[config.mk]
export PLATFORM = asap7
export DESIGN_NAME = sqrt_rr_scheduler_flat
export DESIGN_NICKNAME = d
export VERILOG_FILES = /design/src/rtl/sqrt_rr_if.sv /design/src/rtl/sqrt_rr_scheduler.sv /design/src/flat_wrapper.sv
export SDC_FILE = /design/constraint.sdc
export NUM_CORES = 1
export LEC_CHECK = 0
export ABC_AREA = 1
export BUFFER_PORTS_ARGS = -buffer_cell BUFx2_ASAP7_75t_R
export CELL_PAD_IN_SITES_DETAIL_PLACEMENT = 0
export CELL_PAD_IN_SITES_GLOBAL_PLACEMENT = 1
export CORE_MARGIN = 2
export CORE_UTILIZATION = 41
export CORNER = TC
export DETAILED_ROUTE_END_ITERATION = 6
export PLACE_DENSITY_LB_ADDON = 0.1
export SLEW_MARGIN = 20
export SYNTH_ARGS = -nofsm -noshare
export SYNTH_HDL_FRONTEND = slang
export SYNTH_SLANG_ARGS = --single-unit
[constraint.sdc]
# times in ps, capacitances in fF
create_clock -name clk -period 880 [get_ports clk]
set_clock_uncertainty 10 [all_clocks]
set_input_delay 176 -clock clk [delete_from_list [all_inputs] [get_ports clk]]
set_output_delay 176 -clock clk [all_outputs]
set_load 5 [all_outputs]
[src/rtl/sqrt_rr_if.sv]
// Bundle between the square-root scheduler, its client masters and the shared core.
// The master modport is the client/core side; the slave modport is the scheduler.
interface sqrt_rr_if #(
    parameter int N_REQ = 4
);
    localparam int IDW = (N_REQ > 1) ? $clog2(N_REQ) : 1;

    // Client request side
    logic [N_REQ-1:0]    req_valid;
    logic [32*N_REQ-1:0] req_radicand;
    logic [N_REQ-1:0]    req_ready;

    // Client response side
    logic [N_REQ-1:0]    resp_valid;
    logic [15:0]         resp_root;
    logic                resp_err;
    logic [IDW-1:0]      resp_id;

    // Shared core port
    logic                core_start;
    logic [31:0]         core_radicand;
    logic [31:0]         core_root;
    logic                core_busy;
    logic                core_done;

    // Statistics
    logic [15:0]         ops_count;

    modport master (
        output req_valid, req_radicand, core_root, core_busy, core_done,
        input  req_ready, resp_valid, resp_root, resp_err, resp_id,
               core_start, core_radicand, ops_count
    );

    modport slave (
        input  req_valid, req_radicand, core_root, core_busy, core_done,
        output req_ready, resp_valid, resp_root, resp_err, resp_id,
               core_start, core_radicand, ops_count
    );
endinterface

[src/rtl/sqrt_rr_scheduler.sv]
// Round-robin scheduler sharing one iterative 32-bit square-root core among
// N_REQ requesters. One operation in flight; a watchdog aborts a WAIT that
// never sees core_done and returns an error response with root 0.
module sqrt_rr_scheduler #(
    parameter int N_REQ   = 4,
    parameter int TIMEOUT = 32
) (
    input  logic        clk,
    input  logic        rst,
    sqrt_rr_if.slave    bus
);
    localparam int IDW = (N_REQ > 1) ? $clog2(N_REQ) : 1;
    localparam int CW  = $clog2(TIMEOUT);
    localparam logic [CW-1:0]  WAIT_LAST  = CW'(TIMEOUT - 1);
    localparam logic [IDW-1:0] GRANT_INIT = IDW'(N_REQ - 1);

    typedef enum logic [1:0] {
        S_IDLE,
        S_ISSUE,
        S_WAIT,
        S_RESP
    } state_t;

    state_t          state;
    state_t          state_nxt;

    logic [IDW-1:0]  last_grant;
    logic [IDW-1:0]  id_q;
    logic [31:0]     rad_q;
    logic [CW-1:0]   wait_cnt;
    logic [15:0]     resp_root_q;
    logic            resp_err_q;
    logic [IDW-1:0]  resp_id_q;
    logic [15:0]     ops_q;

    logic            pick_found;
    logic [IDW-1:0]  pick_id;
    logic            start_ok;
    logic            wait_end;

    logic [N_REQ-1:0] ready_c;
    logic [N_REQ-1:0] resp_valid_c;
    logic             start_c;

    // The root of a 32-bit radicand fits in 16 bits; the core's upper bits are always zero.
    logic unused_root_hi;
    assign unused_root_hi = ^bus.core_root[31:16];

    // Round-robin search: first valid requester after the last one served.
    always_comb begin
        logic [IDW-1:0] cand;
        // NOTE: every variable written here gets a default first, so no latch is inferred.
        pick_found = 1'b0;
        pick_id    = last_grant;
        cand       = '0;
        for (int k = 1; k <= N_REQ; k++) begin
            cand = IDW'((int'(last_grant) + k) % N_REQ);
            if (!pick_found && bus.req_valid[cand]) begin
                pick_found = 1'b1;
                pick_id    = cand;
            end
        end
    end

    assign start_ok = pick_found && !bus.core_busy && !bus.core_done;
    assign wait_end = bus.core_done || (wait_cnt == WAIT_LAST);

    // State register.
    always_ff @(posedge clk) begin
        // NOTE: sequential state uses non-blocking assignment so every flop sees pre-edge values.
        if (rst) begin
            state <= S_IDLE;
        end else begin
            state <= state_nxt;
        end
    end

    // Next-state decode and the one-cycle handshake pulses.
    always_comb begin
        state_nxt    = state;
        ready_c      = '0;
        resp_valid_c = '0;
        start_c      = 1'b0;
        case (state)
            S_IDLE: begin
                if (start_ok) begin
                    state_nxt = S_ISSUE;
                end
            end
            S_ISSUE: begin
                ready_c[id_q] = 1'b1;
                start_c       = 1'b1;
                state_nxt     = S_WAIT;
            end
            S_WAIT: begin
                if (wait_end) begin
                    state_nxt = S_RESP;
                end
            end
            S_RESP: begin
                resp_valid_c[id_q] = 1'b1;
                state_nxt          = S_IDLE;
            end
            default: state_nxt = S_IDLE;
        endcase
    end

    // Operation datapath: latch request, run watchdog, capture result, bookkeeping.
    always_ff @(posedge clk) begin
        if (rst) begin
            last_grant  <= GRANT_INIT;
            id_q        <= '0;
            rad_q       <= '0;
            wait_cnt    <= '0;
            resp_root_q <= '0;
            resp_err_q  <= 1'b0;
            resp_id_q   <= '0;
            ops_q       <= '0;
        end else begin
            case (state)
                S_IDLE: begin
                    if (start_ok) begin
                        id_q  <= pick_id;
                        rad_q <= bus.req_radicand[32*int'(pick_id) +: 32];
                    end
                end
                S_ISSUE: begin
                    wait_cnt <= '0;
                end
                S_WAIT: begin
                    wait_cnt <= wait_cnt + 1'b1;
                    // A done arriving on the watchdog's last cycle still returns a good result.
                    if (bus.core_done) begin
                        resp_root_q <= bus.core_root[15:0];
                        resp_err_q  <= 1'b0;
                        resp_id_q   <= id_q;
                    end else if (wait_cnt == WAIT_LAST) begin
                        resp_root_q <= '0;
                        resp_err_q  <= 1'b1;
                        resp_id_q   <= id_q;
                    end
                end
                S_RESP: begin
                    last_grant <= id_q;
                    ops_q      <= ops_q + 16'd1;
                end
                default: ;
            endcase
        end
    end

    assign bus.req_ready     = ready_c;
    assign bus.core_start    = start_c;
    assign bus.core_radicand = rad_q;
    assign bus.resp_valid    = resp_valid_c;
    assign bus.resp_root     = resp_root_q;
    assign bus.resp_err      = resp_err_q;
    assign bus.resp_id       = resp_id_q;
    assign bus.ops_count     = ops_q;
endmodule
[src/flat_wrapper.sv]
// flat-port wrapper written by rule: the top's interface ports become plain ports
module sqrt_rr_scheduler_flat 
#(
    parameter int N_REQ   = 4,
    parameter int TIMEOUT = 32
)
  (clk, rst, bus_req_valid, bus_req_radicand, bus_core_root, bus_core_busy, bus_core_done, bus_req_ready, bus_resp_valid, bus_resp_root, bus_resp_err, bus_resp_id, bus_core_start, bus_core_radicand, bus_ops_count);
  sqrt_rr_if #(.N_REQ(N_REQ)) bus_i ();
  input  logic clk;
  input  logic rst;
  input wire logic [$bits(bus_i.req_valid)-1:0] bus_req_valid;
  input wire logic [$bits(bus_i.req_radicand)-1:0] bus_req_radicand;
  input wire logic [$bits(bus_i.core_root)-1:0] bus_core_root;
  input wire logic [$bits(bus_i.core_busy)-1:0] bus_core_busy;
  input wire logic [$bits(bus_i.core_done)-1:0] bus_core_done;
  output wire logic [$bits(bus_i.req_ready)-1:0] bus_req_ready;
  output wire logic [$bits(bus_i.resp_valid)-1:0] bus_resp_valid;
  output wire logic [$bits(bus_i.resp_root)-1:0] bus_resp_root;
  output wire logic [$bits(bus_i.resp_err)-1:0] bus_resp_err;
  output wire logic [$bits(bus_i.resp_id)-1:0] bus_resp_id;
  output wire logic [$bits(bus_i.core_start)-1:0] bus_core_start;
  output wire logic [$bits(bus_i.core_radicand)-1:0] bus_core_radicand;
  output wire logic [$bits(bus_i.ops_count)-1:0] bus_ops_count;
  assign bus_i.req_valid = bus_req_valid;
  assign bus_i.req_radicand = bus_req_radicand;
  assign bus_i.core_root = bus_core_root;
  assign bus_i.core_busy = bus_core_busy;
  assign bus_i.core_done = bus_core_done;
  assign bus_req_ready = bus_i.req_ready;
  assign bus_resp_valid = bus_i.resp_valid;
  assign bus_resp_root = bus_i.resp_root;
  assign bus_resp_err = bus_i.resp_err;
  assign bus_resp_id = bus_i.resp_id;
  assign bus_core_start = bus_i.core_start;
  assign bus_core_radicand = bus_i.core_radicand;
  assign bus_ops_count = bus_i.ops_count;
  sqrt_rr_scheduler #(.N_REQ(N_REQ), .TIMEOUT(TIMEOUT)) u_core (.clk(clk), .rst(rst), .bus(bus_i));
endmodule
==> flow_metrics.py, run 1 <==
metrics = {
    "synthesis": {
        "synth_area_per_cell_um2": 0.1136,
        "synth_area_um2": 82.57,
        "yosysTopAreaCell": "DFFHQNx1",
        "synth_fp_nets": 895,
        "synth-seq-cells": 78,
        "yosys_warnings": 1,
        "ys_types": 33,
        "synth-seq-area-share": 0.2755,
        "yosysTopAreaCellShare": 0.2755,
        "synth_cells": 727,
        "netlist_top_cells_area": "DFFHQNx1 (28%), OAI21x1 (15%), AOI21x1 (12%)",
    },
    "global_routing": {
        "grt_pass1_vias": 6855,
        "grt_max_degree": 46,
        "grt.overflow.total": 0,
        "grt_first_pass_wirelength_um": 3560,
        "track_usage": 0.08483,
    },
    "worst_hold_path": {
        "whs_path_depth": 2,
        "holdCritPathClass": "flop to flop",
    },
    "setup_path": {
        "arrival_ps": 672,
        "cp_top_family": "simple AND/OR/NAND/NOR gates",
        "ff2ff_path_depth": 11,
        "crit_fanout": 33,
        "end_kind": "flop",
        "slowest_delay_ps": 134,
        "crit_buf_inv": 2,
        "crit_chain": "INVx4 > NAND2x1 > AOI21x1 > NOR2x1 > NAND2x1 > AOI21x1 > BUFx3 > NOR2x1 > AND2x2 > OAI21x1 > AOI21x1",
        "critical_path_depth": 11,
        "worstSetupPathType": "flop to flop",
        "cpMaxStageDelayCell": "NOR2x1",
        "start_kind": "flop",
        "required_ps": 928,
        "cp_common_cell": "AOI21x1",
    },
    "route": {
        "ant_nets": 0,
        "wl_m2_um": 855,
        "wl_m4_um": 241,
        "route.vias.total": 6987,
        "drt_iter0_drc": 86,
        "drt-wirelength-per-cell_um": 2.258,
        "drcViolationCount": 0,
        "routed_wl_um": 2337,
        "vias_per_cell": 6.751,
        "first_pass_iters": 4,
        "wl_m3_um": 1012,
    },
    "sta": {
        "timing.final.crit_share": 0.7093,
        "maxSlewViolCount": 0,
        "period_needed_ps": 624.2,
        "setup_viol": 0,
        "max_freq_ghz": 1.602,
        "rsz0062_at_grt": "no",
        "hold_viol_final": 0,
        "max_slew_margin": 0.2611,
        "worst-slew-pin-transition_ps": 236.4,
        "fin_ws_ps": 255.8,
        "finalSetupTns_ps": 0,
    },
    "clock_network": {
        "ctsResizeCount": 0,
        "cts_max_level": 3,
        "cts_tree": "done",
        "cts_hold_buf": 0,
        "cts_buffers": 9,
        "cts_sinks": 78,
        "clock-root-buffer": "BUFx4",
        "post_cts.repair.setup_buffers": 0,
        "clk_pin_slew_ps": 26,
        "clk_latency_ps": 65,
        "clock_path_buffers": 2,
    },
    "power": {
        "power.leakage_uw": 0.09123,
        "irDropWorstVdd_v": 0.001059,
        "pwr_density_cell_mw_per_mm2": 2773,
        "total_power_uw": 280.8,
    },
    "final_layout": {
        "fin_cells": 1035,
        "fin_nets": 1097,
        "drive_gt1_frac": 0.3741,
        "fin_area_um2": 101.3,
        "areaGrowthSynthToFinish_pct": 22.64,
        "fillCellCount": 1138,
        "antennaDiodeCount": 0,
        "multi_input_area_um2": 50.87,
        "regArea_um2": 22.74,
    },
    "floorplan": {
        "start_util": 0.4254,
        "die_x_um": 18.19,
        "io_pins": 244,
        "core_um2": 194.1,
        "dieArea_um2": 330.9,
        "rows": 51,
        "die_y_um": 18.19,
    },
    "run_status": {
        "status": "complete, no violations",
    },
    "run": {
        "drv_cap": 0,
    },
    "placement": {
        "place_area_um2": 99.04,
        "globalplace.congestion": 0.5545,
        "placed_cells": 1017,
        "dp_hpwl_um": 1865,
        "io_buffers": 227,
        "dp_slack_ps": 223.8,
    },
}
metrics by stage:
step / util / hold WS [ps]
6_report: 0.5217 / 56.23
5_1_grt: 0.5217 / 57.75
4_1_cts: 0.5195 / 56.64
3_5_place_dp: 0.5103 / 56.74
3_3_place_gp: 0.5081 / 56.07
2_1_floorplan: - / 54.40
sequential cells by signal, summed over array words and instances, names as in the netlist:
name	flops
u_core.bus.core_radicand	32
u_core.bus.ops_count	16
u_core.bus.resp_root	16
u_core.wait_cnt	5
u_core.bus.resp_id	2
u_core.id_q	2
u_core.last_grant	2
u_core.state	2
u_core.bus.resp_err	1
cells in the final DEF, fill, tap and decap left out, types with 9 or more instances in the layout:
cell type  synthesis  final
OAI21x1          104    104
INVx1            106    106
DFFHQNx1          78     78
OAI22x1           16     16
AO21x1            34     34
BUFx2             42    228
OR3x1             11     11
AOI21x1           83     83
NAND2x1           61     61
NOR2x1            28     28
AND3x1            53     53
BUFx4              1      9
AND2x2            70     70
cell families (layout without fill, tap and decap cells):
group           Yosys count  after routing  synth area share
xor+xnor                  4              4          0.007946
compound gates          253            253            0.3533
simple gates            234            234            0.2548
buf+inv                 158            364            0.1084
flops                    78             78            0.2755
layer usage:
layer,vias to the layer above,global-route usage,share of wire
M1,2780,-,-
M2,3641,0.1715,0.37
M3,422,0.1584,0.43
M4,144,0.03628,0.10
M5,0,0.05169,0.097
M6,0,0,0
M7,-,0,0
Yosys cell counts, drive strengths merged:
master,count
INV,109
OAI21,104
AOI21,83
DFFHQN,78
AND2,70
NAND2,63
AND3,53
BUF,49
AO21,34
NOR2,29
OAI22,16
OR3,11
OA211,7
OA21,5
AOI211,3
NAND3,3
XOR2,3
OR2,2
OR4,2
AND4,1
AOI221,1
XNOR2,1
power by group:
part	switching [uW]	leakage, uW	internal (uW)	total [uW]
Clock	39.1	0.00227	33.2	72.3
Combinational	55.9	0.0717	37.7	93.7
Sequential	2.87	0.0172	112	115
Total	97.9	0.0912	183	281
cell type report:
type,instances,share of cell area
Clock buffer,11,0.01411
Inverter,109,0.04795
Multi-Input combinational cell,491,0.5024
Tap cell,102,0.02937
Timing Repair Buffer,240,0.1781
Sequential cell,78,0.2246
Clock inverter,4,0.003456
tightest hold or removal path, delay by kind of cell, from the launching register on:
family	cells	cell delay, ps
AO/OA/AOI/OAI	2	29
flip-flops	1	54
final timing paths:
check	to	start	slack, ps
max	u_core.bus.core_radicand[29]	u_core.last_grant[0]	256
min	u_core.bus.core_radicand[2]	u_core.bus.core_radicand[2]	56
min reg2reg	u_core.bus.core_radicand[2]	u_core.bus.core_radicand[2]	56
max reg2reg	u_core.bus.core_radicand[29]	u_core.last_grant[0]	256
Power figures use the tool's default switching activity.
==> run 2: changes to the inputs <==
- CORE_UTILIZATION: 41 -> 38
- clock period: 880 -> 616 ps (I/O delays scaled with it)
==> flow_metrics.py, run 2 (synthesis gave the netlist of run 1 again) <==
metrics = {
    "sta": {
        "period_needed_ps": 476.0,
        "max_slew_margin": 0.2695,
        "rsz0062_at_grt": "no",
        "finalSetupTns_ps": 0,
        "maxSlewViolCount": 0,
        "max_freq_ghz": 2.101,
        "timing.final.crit_share": 0.7728,
        "worst-slew-pin-transition_ps": 233.8,
        "setup_viol": 0,
        "hold_viol_final": 0,
    },
    "clock_network": {
        "clk_latency_ps": 66,
        "post_cts.repair.setup_buffers": 0,
        "cts_max_level": 3,
        "clock_path_buffers": 2,
        "clk_pin_slew_ps": 28,
        "cts_tree": "done",
        "cts_sinks": 78,
        "ctsResizeCount": 0,
        "clock-root-buffer": "BUFx4",
        "cts_hold_buf": 0,
        "cts_buffers": 9,
    },
    "placement": {
        "globalplace.congestion": 0.5585,
        "place_area_um2": 99.22,
        "io_buffers": 227,
        "dp_hpwl_um": 1899,
    },
    "power": {
        "pwr_density_cell_mw_per_mm2": 4201,
        "power.leakage_uw": 0.09114,
        "irDropWorstVdd_v": 0.001688,
    },
    "final_layout": {
        "largest_reg_flops": 32,
        "final_common_cell": "BUFx2",
        "final_cell_mix": "BUFx2 (227), INVx1 (106), OAI21x1 (104), AOI21x1 (83), DFFHQNx1 (78)",
        "drive_gt1_frac": 0.3741,
        "fin_nets": 1096,
        "antennaDiodeCount": 0,
        "fin_area_um2": 102.1,
        "areaGrowthSynthToFinish_pct": 23.64,
    },
    "route": {
        "route.vias.total": 6908,
        "drcViolationCount": 0,
        "routed_wl_um": 2395,
        "first_pass_iters": 4,
        "drt-wirelength-per-cell_um": 2.301,
        "drt_iter0_drc": 131,
        "ant_nets": 0,
        "vias_per_cell": 6.636,
    },
    "global_routing": {
        "grt_first_pass_wirelength_um": 3608,
        "track_usage": 0.08135,
        "grt.overflow.total": 0,
        "grt_max_degree": 50,
        "grt_pass1_vias": 6857,
    },
    "worst_hold_path": {
        "holdCritPathClass": "flop to flop",
    },
    "floorplan": {
        "start_util": 0.3856,
        "die_x_um": 18.74,
        "rows": 54,
        "core_um2": 214.2,
        "die_y_um": 18.74,
        "io_pins": 244,
        "dieArea_um2": 351.2,
    },
    "setup_path": {
        "required_ps": 657,
        "start_kind": "flop",
        "arrival_ps": 517,
        "worstSetupPathType": "flop to flop",
        "crit_fanout": 20,
        "end_kind": "flop",
    },
    "run_status": {
        "status": "complete, no violations",
    },
    "run": {
        "drv_cap": 0,
    },
}
-- run 2: cell count changes in the layout (fill, tap and decap cells not counted), sizes merged --
cell / delta
CKINVDC: +2
INV: -2
-- run 2: report_power, final --
part	internal [uW]	total (uW)	switching (uW)
clock	70.1	133	62.7
sequential	160	164	3.99
combinational	52.5	132	79.7
total	282	429	146
-- run 2: routing by layer --
metal | wire [um] | track usage | vias to the layer above
M4 | 221 | 0.03134 | 153
M2 | 859 | 0.1637 | 3588
M5 | 250 | 0.05258 | 2
M7 | 0 | 0 | -
M6 | 0 | 0 | 0
M1 | - | - | 2779
M3 | 1064 | 0.1532 | 386
-- run 2: final timing paths --
kind	startpoint	end	slack, ps	cells after the start
setup / recovery	u_core.last_grant[0]	u_core.bus.core_radicand[29]	140	11
hold / removal	u_core.bus.core_radicand[11]	u_core.bus.core_radicand[11]	56	2
setup reg to reg	u_core.last_grant[0]	u_core.bus.core_radicand[29]	140	11
hold reg to reg	u_core.bus.core_radicand[11]	u_core.bus.core_radicand[11]	56	2
-- run 2: cell type report --
| type | count | area (um2) |
|---|---|---|
| fill | 1229 | 112.1 |
| multi-input combinational | 491 | 50.87 |
| sequential | 78 | 22.74 |
| timing repair buffer | 239 | 17.60 |
| inverter | 109 | 4.855 |
| tap | 108 | 3.149 |
| clock buffer | 12 | 1.997 |
| clock inverter | 4 | 0.8748 |
-- run 2: critical path, stage by stage (launching register included) --
cell and delay [ps]:
DFFHQNx1 67, BUFx3 44, XNOR2x2 52, NAND2x1 30, NAND2x2 28, INVx3 25, AOI21x1 19, NOR2x1 69
BUFx3 53, AND2x2 28, OAI21x1 12, AOI21x1 16
-- run 2: through the flow --
stage / total power [uW] / std cells / util / setup WS [ps] / hold slack [ps]
6_report: 428.8 / 1041 / 0.4767 / 140.0 / 55.72
5_1_grt: 444.1 / 1041 / 0.4767 / 120.6 / 57.59
4_1_cts: 432.8 / 1041 / 0.4767 / 141.5 / 55.79
3_5_place_dp: 303.9 / 1025 / 0.4633 / 122.0 / 56.19
3_3_place_gp: 302.7 / 1025 / 0.4633 / 126.7 / 56.05
2_1_floorplan: 270.8 / 727 / - / 206.3 / 54.40
==> run 3: changes to the inputs <==
- clock period: 616 -> 460 ps (I/O delays scaled with it)
==> flow_metrics.py, run 3 (synthesis gave the netlist of run 1 again) <==
metrics = {
    "setup_path": {
        "cpMaxStageDelayCell": "BUFx3",
        "crit_buf_inv": 3,
        "critical_path_depth": 12,
        "cp_common_cell": "AOI21x1",
        "required_ps": 502,
        "start_kind": "flop",
        "arrival_ps": 472,
        "slowest_delay_ps": 71,
        "end_kind": "flop",
        "crit_chain": "BUFx3 > INVx4 > NAND2x1 > AOI21x1 > NOR2x1 > NAND2x1 > AOI21x1 > BUFx3 > OAI21x1 > NAND2x1 > AOI21x1 > AOI21x1",
        "worstSetupPathType": "flop to flop",
        "cp_top_family": "buffers and inverters",
        "ff2ff_path_depth": 12,
        "crit_fanout": 31,
    },
    "sta": {
        "rsz0062_at_grt": "no",
        "period_needed_ps": 430.4,
        "maxSlewViolCount": 0,
        "worst-slew-pin-transition_ps": 167.7,
        "setup_viol": 0,
        "fin_ws_ps": 29.61,
        "finalSetupTns_ps": 0,
        "max_freq_ghz": 2.323,
        "max_slew_margin": 0.4759,
        "holdWs_ps": 47.52,
        "hold_viol_final": 0,
        "timing.final.crit_share": 0.9356,
    },
    "route": {
        "wl_m3_um": 1029,
        "drcViolationCount": 0,
        "vias_per_cell": 6.558,
        "route.vias.total": 6879,
        "drt_iter0_drc": 154,
        "wl_m4_um": 221,
        "drt-wirelength-per-cell_um": 2.235,
        "ant_nets": 0,
        "wl_m2_um": 863,
        "routed_wl_um": 2345,
        "first_pass_iters": 3,
    },
    "clock_network": {
        "cts_buffers": 9,
        "cts_max_level": 3,
        "cts_sinks": 78,
        "clock-root-buffer": "BUFx4",
        "post_cts.repair.setup_buffers": 0,
        "clk_pin_slew_ps": 29,
        "clock_path_buffers": 2,
        "ctsResizeCount": 0,
        "cts_tree": "done",
        "cts_hold_buf": 0,
        "clk_latency_ps": 66,
    },
    "final_layout": {
        "antennaDiodeCount": 0,
        "fin_area_um2": 102.4,
        "areaGrowthSynthToFinish_pct": 24.05,
        "largest_reg_flops": 32,
        "final_common_cell": "BUFx2",
        "final_cell_mix": "BUFx2 (227), INVx1 (106), OAI21x1 (104), AOI21x1 (83), DFFHQNx1 (78)",
        "regArea_um2": 22.74,
        "fillCellCount": 1225,
        "drive_gt1_frac": 0.3794,
        "fin_nets": 1105,
        "multi_input_area_um2": 50.87,
    },
    "worst_hold_path": {
        "whs_path_depth": 4,
        "holdCritPathClass": "input pin to flop",
    },
    "power": {
        "irDropWorstVdd_v": 0.002279,
        "total_power_uw": 549.1,
        "power.leakage_uw": 0.09233,
        "pwr_density_cell_mw_per_mm2": 5361,
    },
    "placement": {
        "dp_slack_ps": 17.34,
        "place_area_um2": 100.0,
        "dp_hpwl_um": 1912,
        "io_buffers": 227,
        "globalplace.congestion": 0.5518,
    },
    "floorplan": {
        "io_pins": 244,
        "core_um2": 214.2,
        "die_x_um": 18.74,
        "start_util": 0.3856,
        "dieArea_um2": 351.2,
        "die_y_um": 18.74,
        "rows": 54,
    },
    "run": {
        "drv_cap": 0,
    },
    "global_routing": {
        "grt.overflow.total": 0,
        "grt_first_pass_wirelength_um": 3603,
        "track_usage": 0.08053,
        "grt_max_degree": 45,
        "grt_pass1_vias": 6852,
    },
    "run_status": {
        "status": "complete, no violations",
    },
}
==> run 3: cell count changes in the layout (fill, tap and decap cells not counted) <==
cell,previous run,this run
BUFx3,12,17
BUFx6f,0,4
CKINVDCx6p67,1,0
INVx5,2,3
BUFx24,2,1
==> run 3: path summary, 6_finish.rpt <==
kind	end	slack [ps]	start
setup / recovery	u_core.bus.core_radicand[15]	30	u_core.last_grant[0]
hold / removal	u_core.bus.resp_root[6]	48	bus_core_root[6]
setup reg to reg	u_core.bus.core_radicand[15]	30	u_core.last_grant[0]
hold reg to reg	u_core.bus.core_radicand[13]	56	u_core.bus.core_radicand[13]
==> run 3: per-stage QoR <==
step	instances	util
after global placement	1032	0.4670
after floorplan	727	-
final	1049	0.4783
after detailed placement	1032	0.4670
after global routing	1049	0.4783
after CTS	1047	0.4772
==> run 3: where the power goes <==
part           switching [uW]  internal (uW)  total [uW]
clock network            79.0           71.6         151
logic                     107           72.0         179
registers                5.21            214         219
total                     191            358         549
==> run 3: layout make-up <==
type,instances,share of cell area
multi-input cells,491,0.4967
clock buffers,11,0.01523
flip-flops and latches,78,0.2221
repair buffers,248,0.1818
inverters,109,0.04740
clock inverters,4,0.006121
well taps,108,0.03075
==> run 3: per-layer routing <==
layer  track usage  share of wire  up-vias
M1               -              -     2796
M2          0.1679           0.37     3563
M3          0.1491           0.44      374
M4         0.03179          0.094      146
M5         0.04784          0.099        0
M6               0              0        0
M7               0              0        -
==> run 3: worst reg2reg max path, delay by kind of cell (launching register included) <==
family | cells | stage delay, ps
buffers and inverters | 3 | 136
and+or+nand+nor | 4 | 113
AOI/OAI and AO/OA | 5 | 106
DFF | 1 | 53
